`config.mk`:
```
export PLATFORM = asap7
export DESIGN_NAME = uart_tx_flat
export DESIGN_NICKNAME = d
export VERILOG_FILES = /design/src/rtl/uart_tx_if.sv /design/src/rtl/uart_tx.sv /design/src/flat_wrapper.sv
export SDC_FILE = /design/constraint.sdc
export NUM_CORES = 1
export LEC_CHECK = 0
export BUFFER_PORTS_ARGS = -buffer_cell BUFx2_ASAP7_75t_R
export CAP_MARGIN = 10
export CORE_MARGIN = 1
export CORE_UTILIZATION = 47
export CORNER = TC
export DETAILED_ROUTE_END_ITERATION = 10
export PLACE_DENSITY = 0.67
export SYNTH_ARGS = -nofsm -noshare
export SYNTH_HDL_FRONTEND = slang
export SYNTH_SLANG_ARGS = --single-unit
```
`constraint.sdc`:
```
# times in ps, capacitances in fF
create_clock -name i_clk -period 390 [get_ports i_clk]
set_input_delay 19.5 -clock i_clk [delete_from_list [all_inputs] [get_ports i_clk]]
set_output_delay 19.5 -clock i_clk [all_outputs]
set_load 3 [all_outputs]
```
`src/rtl/uart_tx_if.sv`:
```
// Byte-in handshake and serial-out bundle for uart_tx.
// master drives the byte side; slave is the transmitter.
interface uart_tx_if;
  logic       i_tx_dv;
  logic [7:0] i_tx_byte;
  logic       o_tx_ready;
  logic       o_tx_active;
  logic       o_tx_serial;
  logic       o_tx_done;

  modport master (
    output i_tx_dv,
    output i_tx_byte,
    input  o_tx_ready,
    input  o_tx_active,
    input  o_tx_serial,
    input  o_tx_done
  );

  modport slave (
    input  i_tx_dv,
    input  i_tx_byte,
    output o_tx_ready,
    output o_tx_active,
    output o_tx_serial,
    output o_tx_done
  );
endinterface

```
`src/rtl/uart_tx.sv`:
```
// UART transmitter, 8 data bits LSB first, 1 or 2 stop bits, single-byte holding register.
// Define UART_TX_PARITY_EN to insert a parity bit (even/odd via PARITY_ODD) after bit 7.
module uart_tx #(
  parameter int unsigned CLKS_PER_BIT = 434,
  parameter int unsigned STOP_BITS    = 1,
  parameter int unsigned PARITY_ODD   = 0
) (
  input  logic     i_clk,
  input  logic     i_rst,
  uart_tx_if.slave bus
);

  localparam int unsigned CntW = $clog2(CLKS_PER_BIT);
  localparam logic [CntW-1:0] CntLast = CntW'(CLKS_PER_BIT - 1);
  localparam logic [2:0] StopLast = 3'(STOP_BITS - 1);

  if (CLKS_PER_BIT < 4) begin : gen_bad_cpb
    $error("uart_tx: CLKS_PER_BIT must be >= 4");
  end
  if (STOP_BITS != 1 && STOP_BITS != 2) begin : gen_bad_stop
    $error("uart_tx: STOP_BITS must be 1 or 2");
  end
  if (PARITY_ODD > 1) begin : gen_bad_parity
    $error("uart_tx: PARITY_ODD must be 0 or 1");
  end

  typedef enum logic [2:0] {
    StIdle,
    StStart,
    StData,
    StStop,
    StCleanup
`ifdef UART_TX_PARITY_EN
    , StParity
`endif
  } state_e;

  state_e            state_q, state_d;
  logic [CntW-1:0]   clk_count_q, clk_count_d;
  logic [2:0]        bit_index_q, bit_index_d;
  logic [7:0]        tx_shift_q, tx_shift_d;
  logic              serial_q, serial_d;
  logic              ready_q, ready_d;
  logic              active_q, active_d;
  logic              done_q, done_d;
  logic              cnt_last;

  assign cnt_last = (clk_count_q == CntLast);

  // bit_index doubles as the stop-bit counter while in StStop.
  always_comb begin
    state_d     = state_q;
    clk_count_d = clk_count_q;
    bit_index_d = bit_index_q;
    tx_shift_d  = tx_shift_q;

    case (state_q)
      StIdle: begin
        clk_count_d = '0;
        bit_index_d = '0;
        if (bus.i_tx_dv) begin
          state_d    = StStart;
          tx_shift_d = bus.i_tx_byte;
        end
      end
      StStart: begin
        if (cnt_last) begin
          clk_count_d = '0;
          bit_index_d = '0;
          state_d     = StData;
        end else begin
          clk_count_d = clk_count_q + CntW'(1);
        end
      end
      StData: begin
        if (cnt_last) begin
          clk_count_d = '0;
          if (bit_index_q == 3'd7) begin
            bit_index_d = '0;
`ifdef UART_TX_PARITY_EN
            state_d     = StParity;
`else
            state_d     = StStop;
`endif
          end else begin
            bit_index_d = bit_index_q + 3'd1;
          end
        end else begin
          clk_count_d = clk_count_q + CntW'(1);
        end
      end
`ifdef UART_TX_PARITY_EN
      StParity: begin
        if (cnt_last) begin
          clk_count_d = '0;
          bit_index_d = '0;
          state_d     = StStop;
        end else begin
          clk_count_d = clk_count_q + CntW'(1);
        end
      end
`endif
      StStop: begin
        if (cnt_last) begin
          clk_count_d = '0;
          if (bit_index_q == StopLast) begin
            bit_index_d = '0;
            state_d     = StCleanup;
          end else begin
            bit_index_d = bit_index_q + 3'd1;
          end
        end else begin
          clk_count_d = clk_count_q + CntW'(1);
        end
      end
      StCleanup: begin
        state_d = StIdle;
      end
      default: begin
        state_d     = StIdle;
        clk_count_d = '0;
        bit_index_d = '0;
      end
    endcase
  end

  // Outputs are decoded from the next state and registered, so the line never glitches.
  always_comb begin
    serial_d = 1'b1;
    case (state_d)
      StStart:  serial_d = 1'b0;
      StData:   serial_d = tx_shift_d[bit_index_d];
`ifdef UART_TX_PARITY_EN
      StParity: serial_d = (PARITY_ODD != 0) ? ~^tx_shift_d : ^tx_shift_d;
`endif
      default:  serial_d = 1'b1;
    endcase
    ready_d  = (state_d == StIdle);
    done_d   = (state_d == StCleanup);
    active_d = (state_d != StIdle) && (state_d != StCleanup);
  end

  always_ff @(posedge i_clk) begin
    if (i_rst) begin
      state_q     <= StIdle;
      clk_count_q <= '0;
      bit_index_q <= '0;
      tx_shift_q  <= '0;
      serial_q    <= 1'b1;
      ready_q     <= 1'b1;
      active_q    <= 1'b0;
      done_q      <= 1'b0;
    end else begin
      state_q     <= state_d;
      clk_count_q <= clk_count_d;
      bit_index_q <= bit_index_d;
      tx_shift_q  <= tx_shift_d;
      serial_q    <= serial_d;
      ready_q     <= ready_d;
      active_q    <= active_d;
      done_q      <= done_d;
    end
  end

  assign bus.o_tx_serial = serial_q;
  assign bus.o_tx_ready  = ready_q;
  assign bus.o_tx_active = active_q;
  assign bus.o_tx_done   = done_q;

endmodule
```
`src/flat_wrapper.sv`:
```
// flat-port wrapper written by rule: the top's interface ports become plain ports
module uart_tx_flat 
#(
  parameter int unsigned CLKS_PER_BIT = 434,
  parameter int unsigned STOP_BITS    = 1,
  parameter int unsigned PARITY_ODD   = 0
)
  (i_clk, i_rst, bus_i_tx_dv, bus_i_tx_byte, bus_o_tx_ready, bus_o_tx_active, bus_o_tx_serial, bus_o_tx_done);
  uart_tx_if bus_i ();
  input  logic i_clk;
  input  logic i_rst;
  input wire logic [$bits(bus_i.i_tx_dv)-1:0] bus_i_tx_dv;
  input wire logic [$bits(bus_i.i_tx_byte)-1:0] bus_i_tx_byte;
  output wire logic [$bits(bus_i.o_tx_ready)-1:0] bus_o_tx_ready;
  output wire logic [$bits(bus_i.o_tx_active)-1:0] bus_o_tx_active;
  output wire logic [$bits(bus_i.o_tx_serial)-1:0] bus_o_tx_serial;
  output wire logic [$bits(bus_i.o_tx_done)-1:0] bus_o_tx_done;
  assign bus_i.i_tx_dv = bus_i_tx_dv;
  assign bus_i.i_tx_byte = bus_i_tx_byte;
  assign bus_o_tx_ready = bus_i.o_tx_ready;
  assign bus_o_tx_active = bus_i.o_tx_active;
  assign bus_o_tx_serial = bus_i.o_tx_serial;
  assign bus_o_tx_done = bus_i.o_tx_done;
  uart_tx #(.CLKS_PER_BIT(CLKS_PER_BIT), .STOP_BITS(STOP_BITS), .PARITY_ODD(PARITY_ODD)) u_core (.i_clk(i_clk), .i_rst(i_rst), .bus(bus_i));
endmodule
```
==> results of run 1 <==
==> stage by stage <==
stage          setup slack (ps)  cell area (µm²)  util (%)
3_3_place_gp              59.87            26.46     52.88
4_1_cts                   50.99            27.45     54.87
5_1_grt                   37.43            27.45     54.87
6_report                  48.45            27.45     54.87
2_1_floorplan             65.96            24.32         -
3_5_place_dp              54.05            26.46     52.88
==> Yosys cell counts (2+ instances only) <==
master,number
AND2x2,6
AND3x1,4
AND5x1,2
AO211x2,4
AO21x1,10
AOI211x1,2
AOI21x1,8
AOI221x1,5
AOI22x1,2
BUFx2,5
BUFx3,2
BUFx6f,2
DFFHQNx1,26
INVx1,18
NAND2x1,20
NOR2x1,9
OA211x2,14
OA21x2,5
OAI21x1,6
OR2x2,4
OR3x1,15
OR4x1,3
OR4x2,2
OR5x1,2
==> final cells by class <==
cell class	count	area (µm²)
fill	270	22.58
multi-input combinational	134	15.06
sequential	26	7.582
timing repair buffer	28	2.114
tap	52	1.516
inverter	19	0.8456
clock buffer	4	0.3353
==> registers in the layout (all words and copies together) (netlist names) <==
| signal | flops |
|---|---|
| u_core.clk_count_q | 9 |
| u_core.bus.o_tx_serial | 1 |
| u_core.bus.o_tx_active | 1 |
| u_core.bus.o_tx_ready | 1 |
| u_core.tx_shift_q | 8 |
| u_core.state_q | 2 |
| u_core.bit_index_q | 3 |
| u_core.bus.o_tx_done | 1 |
==> critical path, delay by kind of cell (launching register included) <==
family | cells | cell delay [ps]
simple gates | 2 | 120
compound gates | 4 | 119
flops | 1 | 69
buf+inv | 1 | 21
==> cells by family after synthesis <==
| group | share of synthesized area [%] |
|---|---|
| AOI/OAI and AO/OA | 34.23 |
| buffers and inverters | 6.894 |
| DFF | 31.18 |
| and+or+nand+nor | 27.70 |
==> path summary, 6_finish.rpt <==
path	endpoint	slack, ps	cells past startpoint
worst max-delay path	u_core.bus.o_tx_serial$_SDFF_PP1_	48	7
worst min-delay path	u_core.tx_shift_q[3]$_SDFF_PP0_	8	3
worst max register to register	u_core.bus.o_tx_serial$_SDFF_PP1_	48	7
worst min register to register	u_core.clk_count_q[2]$_SDFFE_PP0N_	75	2
==> power by group through the flow <==
stage	Combinational (µW)	Clock [µW]	Sequential [µW]
global placement	27.6	0	88.0
finish	29.4	37.2	84.4
global route	30.9	40.0	84.6
detailed placement	27.9	0	88.0
CTS	29.5	38.0	84.4
floorplan	23.4	0	87.7
==> metal layers <==
| metal | GRT usage (%) | part of all wire, % |
|---|---|---|
| M7 | 0 | 0 |
| M6 | 0 | 0 |
| M5 | 1.590 | 1.8 |
| M4 | 1.522 | 6.3 |
| M3 | 14.16 | 51 |
| M2 | 14.88 | 40 |
==> layout by cell type (no fill, tap or decap), drive strengths merged, types with 5 or more instances in the layout <==
cell / netlist / layout
AOI21: 8 / 8
DFFHQN: 26 / 26
BUF: 9 / 32
OR3: 15 / 15
OR4: 5 / 5
OA211: 14 / 14
AO21: 10 / 10
INV: 19 / 19
NAND2: 20 / 20
OA21: 5 / 5
OAI21: 6 / 6
NOR2: 10 / 10
AOI221: 5 / 5
AND2: 6 / 6
==> flow_metrics.tcl, run 1 <==
set metrics [dict create \
    status "completed" \
    clkLatencyLatePin_ps 52 \
    fin_cells 263 \
    synthCells 188 \
    slew_headroom_pct 55.27 \
    grt_max_degree 17 \
    arrival_ps 383 \
    p_leak_uw 0.02188 \
    max-vdd-ir-drop_v 0.001482 \
    wl_per_cell_um 1.681 \
    drv_cap 0 \
    crit_chain "INVx1 -> OR3x1 -> OR5x2 -> OA21x2 -> OA211x2 -> OAI21x1 -> AO31x2" \
    fmax_mhz 2928 \
    critPathLaunchType "flop" \
    power.total_uw 150.9 \
    drtIter0Drc 41 \
    tns_ps 0 \
    grt_usage_pct 6.682 \
    grt_pass1_vias 1735 \
    fin_crit_sh_pct 87.58 \
    rsz0062_at_grt "no" \
    yosysTopAreaCellShare_pct 31.18 \
    io_buffers 14 \
    start_util_pct 48.60 \
    holdWs_ps 8.199 \
    die_area_um2 84.51 \
    clockBufferDepth 2 \
    slew_violations 0 \
    drt_wl_total_um 442 \
    rr_startpoint "u_core.clk_count_q[3]$_SDFFE_PP0N_" \
    p_clk_share_pct 24.6 \
    num_antenna_cells 0 \
    ys_seq_elements 26 \
    layout-drive-gt1-share_pct 35.07 \
    finalNetCount 223 \
    dr.pass1.iters 3 \
    die_h_um 9.193 \
    wl_m4_um 28 \
    async_reset_ff_share_pct 0 \
    pwr_density_cell_nw_per_um2 5496 \
    routabilityCongestion 0.5115 \
    tightestPinTransition_ps 143.2 \
    core_um2 50.04 \
    netlist_area_um2 24.32 \
    yosys_most_used_dff "DFFHQNx1" \
    crit_fanout 6 \
    yosysWarnings 1 \
    cp_data_required_time_ps 431 \
    crit_path_max_incr_delay_ps 72 \
    cts_tree "done" \
    rows 26 \
    postCtsSetupRepairBufs 0 \
    area_growth_pct 12.89 \
    syn_avg_cell_area_um2 0.1294 \
    p_switching_uw 42.29 \
    io_pins 15 \
    holdCritPathClass "in -> reg" \
    drtAntennaViolNets 0 \
    seqPwrFrac_pct 55.9 \
    hold_start "bus_i_tx_byte[3]" \
    fin_crit_ps 341.5 \
    route.m3.wl_um 226 \
    syn_nets 199 \
    grt_pass1_wl_um 755 \
    synth_cell_types 36 \
    cp_slowest_cell "OR5x2" \
    clock_skew_ps 4.717 \
    switching_share_pct 28.03 \
    setup_violations 0 \
    internal_power_uw 108.6 \
    htreeDepth 1 \
    wl_m2_um 178 \
    critPathKind "reg -> reg" \
    routed_via_density 6.810 \
    cts-root-buf "BUFx2" \
    yosys.area.top_type "DFFHQNx1" \
    drc 0 \
    hold_buffers 9 \
    p_comb_share_pct 19.5 \
    die_w_um 9.193 \
    vias 1791 \
    clk_pin_slew_ps 46 \
    cts_buffers 3 \
    synth_area_leaders "DFFHQNx1 (31%), NAND2x1 (7.2%), OA211x2 (6.7%)" \
    end_kind "flop" \
    hold_viol_final 0 \
    cts_sinks 26 \
    yosysSeqAreaShare_pct 31.18 \
    ctsResizeCount 0 \
    dp_hpwl_um 342.4 \
    placedCellCount 250 \
    gr-total-overflow 0 \
    startpoint "u_core.clk_count_q[3]$_SDFFE_PP0N_" \
]
Note: power is estimated with default switching activity, not from simulation.
==> run 2, diff against run 1 <==
--- a/config.mk
+++ b/config.mk
@@ -5,13 +5,12 @@
 export SDC_FILE = /design/constraint.sdc
 export NUM_CORES = 1
 export LEC_CHECK = 0
-export BUFFER_PORTS_ARGS = -buffer_cell BUFx2_ASAP7_75t_R
 export CAP_MARGIN = 10
 export CORE_MARGIN = 1
 export CORE_UTILIZATION = 47
 export CORNER = TC
 export DETAILED_ROUTE_END_ITERATION = 10
-export PLACE_DENSITY = 0.67
+export DONT_BUFFER_PORTS = 1
 export SYNTH_ARGS = -nofsm -noshare
 export SYNTH_HDL_FRONTEND = slang
 export SYNTH_SLANG_ARGS = --single-unit
==> flow_metrics.tcl, run 2 (synthesis gave the netlist of run 1 again) <==
set metrics [dict create \
    status "completed" \
    gr-total-overflow 0 \
    crit_fanout 6 \
    drtIter0Drc 45 \
    die_w_um 9.193 \
    setup_ws_ps 49.97 \
    clockBufferDepth 2 \
    largest_registers "u_core.clk_count_q: 9 flops, u_core.tx_shift_q: 8 flops, u_core.bit_index_q: 3 flops" \
    rows 26 \
    clock_skew_ps 4.661 \
    die_area_um2 84.51 \
    layout-drive-gt1-share_pct 33.50 \
    setup_violations 0 \
    holdCritPathClass "in -> reg" \
    arrival_ps 381 \
    slew_headroom_pct 57.11 \
    route.m3.wl_um 198 \
    grt_max_degree 16 \
    tns_ps 0 \
    routed_via_density 7.008 \
    vias 1808 \
    drt_wl_total_um 438 \
    hold_viol_final 0 \
    cts_buffers 3 \
    wl_m2_um 184 \
    io_pins 15 \
    rr_worst_depth 7 \
    cts_sinks 26 \
    final_common_cell "DFFHQNx1" \
    clk_pin_slew_ps 44 \
    drc 0 \
    htreeDepth 1 \
    fin_crit_sh_pct 87.19 \
    grt_usage_pct 6.565 \
    cts-root-buf "BUFx2" \
    dp_hpwl_um 319.5 \
    maxUsedRoutingLayer "M5" \
    finalNetCount 219 \
    area_growth_pct 11.21 \
    clkLatencyLatePin_ps 51 \
    pre_cts_ws_ps 54.51 \
    p_leak_uw 0.02169 \
    dr.pass1.iters 4 \
    cp_data_required_time_ps 431 \
    placed_area_um2 25.44 \
    grt_pass1_wl_um 733 \
    end_kind "flop" \
    fmax_mhz 2941 \
    fin_crit_ps 340.0 \
    power.total_uw 144.4 \
    max_flop_register "u_core.clk_count_q" \
    drtAntennaViolNets 0 \
    hold_path_depth 2 \
    critPathLaunchType "flop" \
    start_util_pct 48.60 \
    ctsResizeCount 0 \
    largest_register_ffs 9 \
    drv_cap 0 \
    io_buffers 0 \
    final_area_um2 27.05 \
    wl_m4_um 44 \
    tightestPinTransition_ps 137.2 \
    cts_tree "done" \
    wl_per_cell_um 1.698 \
    core_um2 50.04 \
    grt_pass1_vias 1623 \
    critPathKind "reg -> reg" \
    slew_violations 0 \
    die_h_um 9.193 \
    max-vdd-ir-drop_v 0.001205 \
    num_antenna_cells 0 \
    mostFrequentLayoutCells "DFFHQNx1 (26), BUFx2 (22), NAND2x1 (20), INVx1 (18), OR3x1 (15)" \
    pwr_density_cell_nw_per_um2 5340 \
    rsz0062_at_grt "no" \
    routabilityCongestion 0.5365 \
]
-- run 2: cell count changes in the layout (fill, tap and decap cells not counted), sizes merged --
cell  before  now
BUF       32   27
-- run 2: cell type report --
cell class	count	area [µm²]
flip-flops and latches	26	7.582
repair buffers	24	1.823
clock buffers	3	0.2187
multi-input cells	134	15.06
well taps	52	1.516
fillers	253	22.99
inverters	19	0.8456
-- run 2: per-stage QoR --
step,util [%],hold WS (ps),cells
finish,54.05,4.533,258
global route,54.05,1.600,258
CTS,54.05,3.179,258
detailed placement,50.85,17.08,236
global placement,50.85,16.58,236
floorplan,-,15.17,188
-- run 2: worst paths after layout --
check	startpoint	end	slack, ps
min	i_rst	u_core.state_q[1]$_SDFF_PP0_	5
max	u_core.clk_count_q[6]$_SDFFE_PP0N_	u_core.bus.o_tx_serial$_SDFF_PP1_	50
max reg2reg	u_core.clk_count_q[6]$_SDFFE_PP0N_	u_core.bus.o_tx_serial$_SDFF_PP1_	50
min reg2reg	u_core.clk_count_q[2]$_SDFFE_PP0N_	u_core.clk_count_q[2]$_SDFFE_PP0N_	74
-- run 2: power breakdown --
part           switching (µW)  internal (µW)  total (µW)
registers                2.40           82.0        84.4
logic                    15.0           13.4        28.4
clock network            23.4           8.10        31.5
total                    40.8            104         144
-- run 2: critical path, cell delays in order (launching register included) --
cell and delay, ps:
DFFHQNx1 68, INVx2 14, OR4x2 57, OR5x2 70
AO221x1 43, OA211x2 37, AOI22x1 16, AO31x2 23
-- run 2: routing by layer --
metal / vias up / track usage [%]
M4: 12 / 1.807
M7: - / 0
M6: 0 / 0
M3: 106 / 11.77
M1: 724 / -
M2: 966 / 16.59
M5: 0 / 1.838
-- run 2: timing repair --
action | in CTS | in global routing
setup buffers | 0 | 0
endpoints found under the hold margin | 21 | 0
hold buffers | 19 | 0
==> run 3, diff against run 2 <==
--- a/config.mk
+++ b/config.mk
@@ -11,6 +11,8 @@
 export CORNER = TC
 export DETAILED_ROUTE_END_ITERATION = 10
 export DONT_BUFFER_PORTS = 1
+export GPL_TIMING_DRIVEN = 0
+export SKIP_LAST_GASP = 1
 export SYNTH_ARGS = -nofsm -noshare
 export SYNTH_HDL_FRONTEND = slang
 export SYNTH_SLANG_ARGS = --single-unit
==> flow_metrics.tcl, run 3 (synthesis gave the netlist of run 1 again) <==
set metrics [dict create \
    fin_cells 263 \
    max_flop_register "u_core.clk_count_q" \
    vias 1821 \
    wl_m2_um 200 \
    cp_data_required_time_ps 431 \
    hold_start "bus_i_tx_byte[0]" \
    start_util_pct 48.60 \
    grt_max_degree 15 \
    cp_slowest_cell "DFFHQNx1" \
    ctsResizeCount 0 \
    drc 0 \
    rr_worst_depth 7 \
    rr_startpoint "u_core.state_q[1]$_SDFF_PP0_" \
    cp.depth 7 \
    clockBufferDepth 2 \
    power.total_uw 151.6 \
    tightestPinTransition_ps 66.60 \
    routed_via_density 6.924 \
    cts-root-buf "BUFx2" \
    crit_chain "NAND2x1 -> NOR2x1 -> OR4x2 -> AO22x1 -> AO211x2 -> AOI22x1 -> AO31x2" \
    clkLatencyLatePin_ps 52 \
    cts_tree "done" \
    wl_m4_um 33 \
    cts_buffers 3 \
    holdCritPathClass "in -> reg" \
    arrival_ps 397 \
    finalNetCount 223 \
    mostFrequentLayoutCells "BUFx2 (27), DFFHQNx1 (26), NAND2x1 (20), INVx1 (18), OR3x1 (15)" \
    drtAntennaViolNets 0 \
    cp_num_buf_inv 0 \
    cts_sinks 26 \
    drt_wl_total_um 450 \
    fin_crit_ps 355.4 \
    slew_violations 0 \
    rows 26 \
    placedCellCount 240 \
    crit_fanout 9 \
    critPathKind "reg -> reg" \
    setup_violations 0 \
    cp_top_family "simple AND/OR/NAND/NOR gates" \
    critPathCapture "u_core.bus.o_tx_serial$_SDFF_PP1_" \
    clock_skew_ps 5.682 \
    htreeDepth 1 \
    die_area_um2 84.51 \
    io_buffers 0 \
    crit_path_max_incr_delay_ps 77 \
    layout-drive-gt1-share_pct 35.07 \
    grt_pass1_vias 1728 \
    fmax_mhz 2814 \
    io_pins 15 \
    drtIter0Drc 83 \
    tns_ps 0 \
    dr.pass1.iters 3 \
    final_common_cell "BUFx2" \
    slew_headroom_pct 79.19 \
    hold_viol_final 0 \
    fin_crit_sh_pct 91.12 \
    end_kind "flop" \
    wl_per_cell_um 1.711 \
    rsz0062_at_grt "no" \
    clk_pin_slew_ps 47 \
    largest_registers "u_core.clk_count_q: 9 flops, u_core.tx_shift_q: 8 flops, u_core.bit_index_q: 3 flops" \
    fin_util_pct 55.07 \
    critPathLaunchType "flop" \
    grt_usage_pct 6.849 \
    area_growth_pct 13.31 \
    num_antenna_cells 0 \
    route.m3.wl_um 203 \
    maxUsedRoutingLayer "M5" \
    rrSetupSlack_ps 35 \
    gr-total-overflow 0 \
    drv_cap 0 \
    status "completed" \
    max-vdd-ir-drop_v 0.001434 \
    dp_hpwl_um 342.7 \
    die_h_um 9.193 \
    startpoint "u_core.state_q[1]$_SDFF_PP0_" \
    die_w_um 9.193 \
    pwr_density_cell_nw_per_um2 5501 \
    routabilityCongestion 0.5461 \
    largest_register_ffs 9 \
    fillers 275 \
    core_um2 50.04 \
    rr_endpoint "u_core.bus.o_tx_serial$_SDFF_PP1_" \
    p_leak_uw 0.02234 \
    grt_pass1_wl_um 768 \
]
[run 3: how the worst min path moves through the flow]
| stage | cells after the start | to |
|---|---|---|
| 2_1_floorplan | 1 | u_core.state_q[0]$_SDFF_PP0_ |
| 3_3_place_gp | 1 | u_core.state_q[0]$_SDFF_PP0_ |
| 3_5_place_dp | 1 | u_core.state_q[0]$_SDFF_PP0_ |
| 4_1_cts | 4 | u_core.bus.o_tx_serial$_SDFF_PP1_ |
| 5_1_grt | 4 | u_core.bus.o_tx_serial$_SDFF_PP1_ |
| 6_report | 4 | u_core.bus.o_tx_serial$_SDFF_PP1_ |
[run 3: worst min-delay path: cells and delay by family]
kind | cells | cell delay, ps
AOI/OAI and AO/OA | 3 | 50
and+or+nand+nor | 1 | 8
[run 3: through the flow]
step	hold slack (ps)	worst slack, ps	cell area (µm²)
3_3_place_gp	16.46	41.84	25.84
6_report	3.918	34.63	27.56
2_1_floorplan	15.17	65.96	24.32
3_5_place_dp	16.71	38.90	25.84
4_1_cts	2.619	37.70	27.56
5_1_grt	1.803	21.76	27.56
[run 3: where the power goes]
part / switching (µW) / leakage, µW / internal, µW
sequential: 2.41 / 0.00578 / 82.0
combinational: 15.5 / 0.0162 / 14.4
clock: 24.5 / 0.000341 / 12.7
[run 3: cell type report]
| class | count | area [µm²] | share of cell area, % |
|---|---|---|---|
| plain buffers | 9 | 0.8311 | 3.016 |
| clock buffers | 4 | 0.3353 | 1.217 |
| inverters | 19 | 0.8456 | 3.069 |
| multi-input cells | 134 | 15.06 | 54.66 |
| flip-flops and latches | 26 | 7.582 | 27.51 |
| well taps | 52 | 1.516 | 5.503 |
| repair buffers | 19 | 1.385 | 5.026 |
[run 3: what timing repair did]
action,4_1_cts,5_1_grt
endpoints found under the hold margin,23,0
setup buffers,0,0
hold buffers,19,0
[run 3: per-layer routing]
metal	global-route usage [%]	vias to the layer above
M1	-	733
M2	17.04	988
M3	12.36	88
M4	1.854	12
M5	2.136	0
M6	0	0
M7	0	-
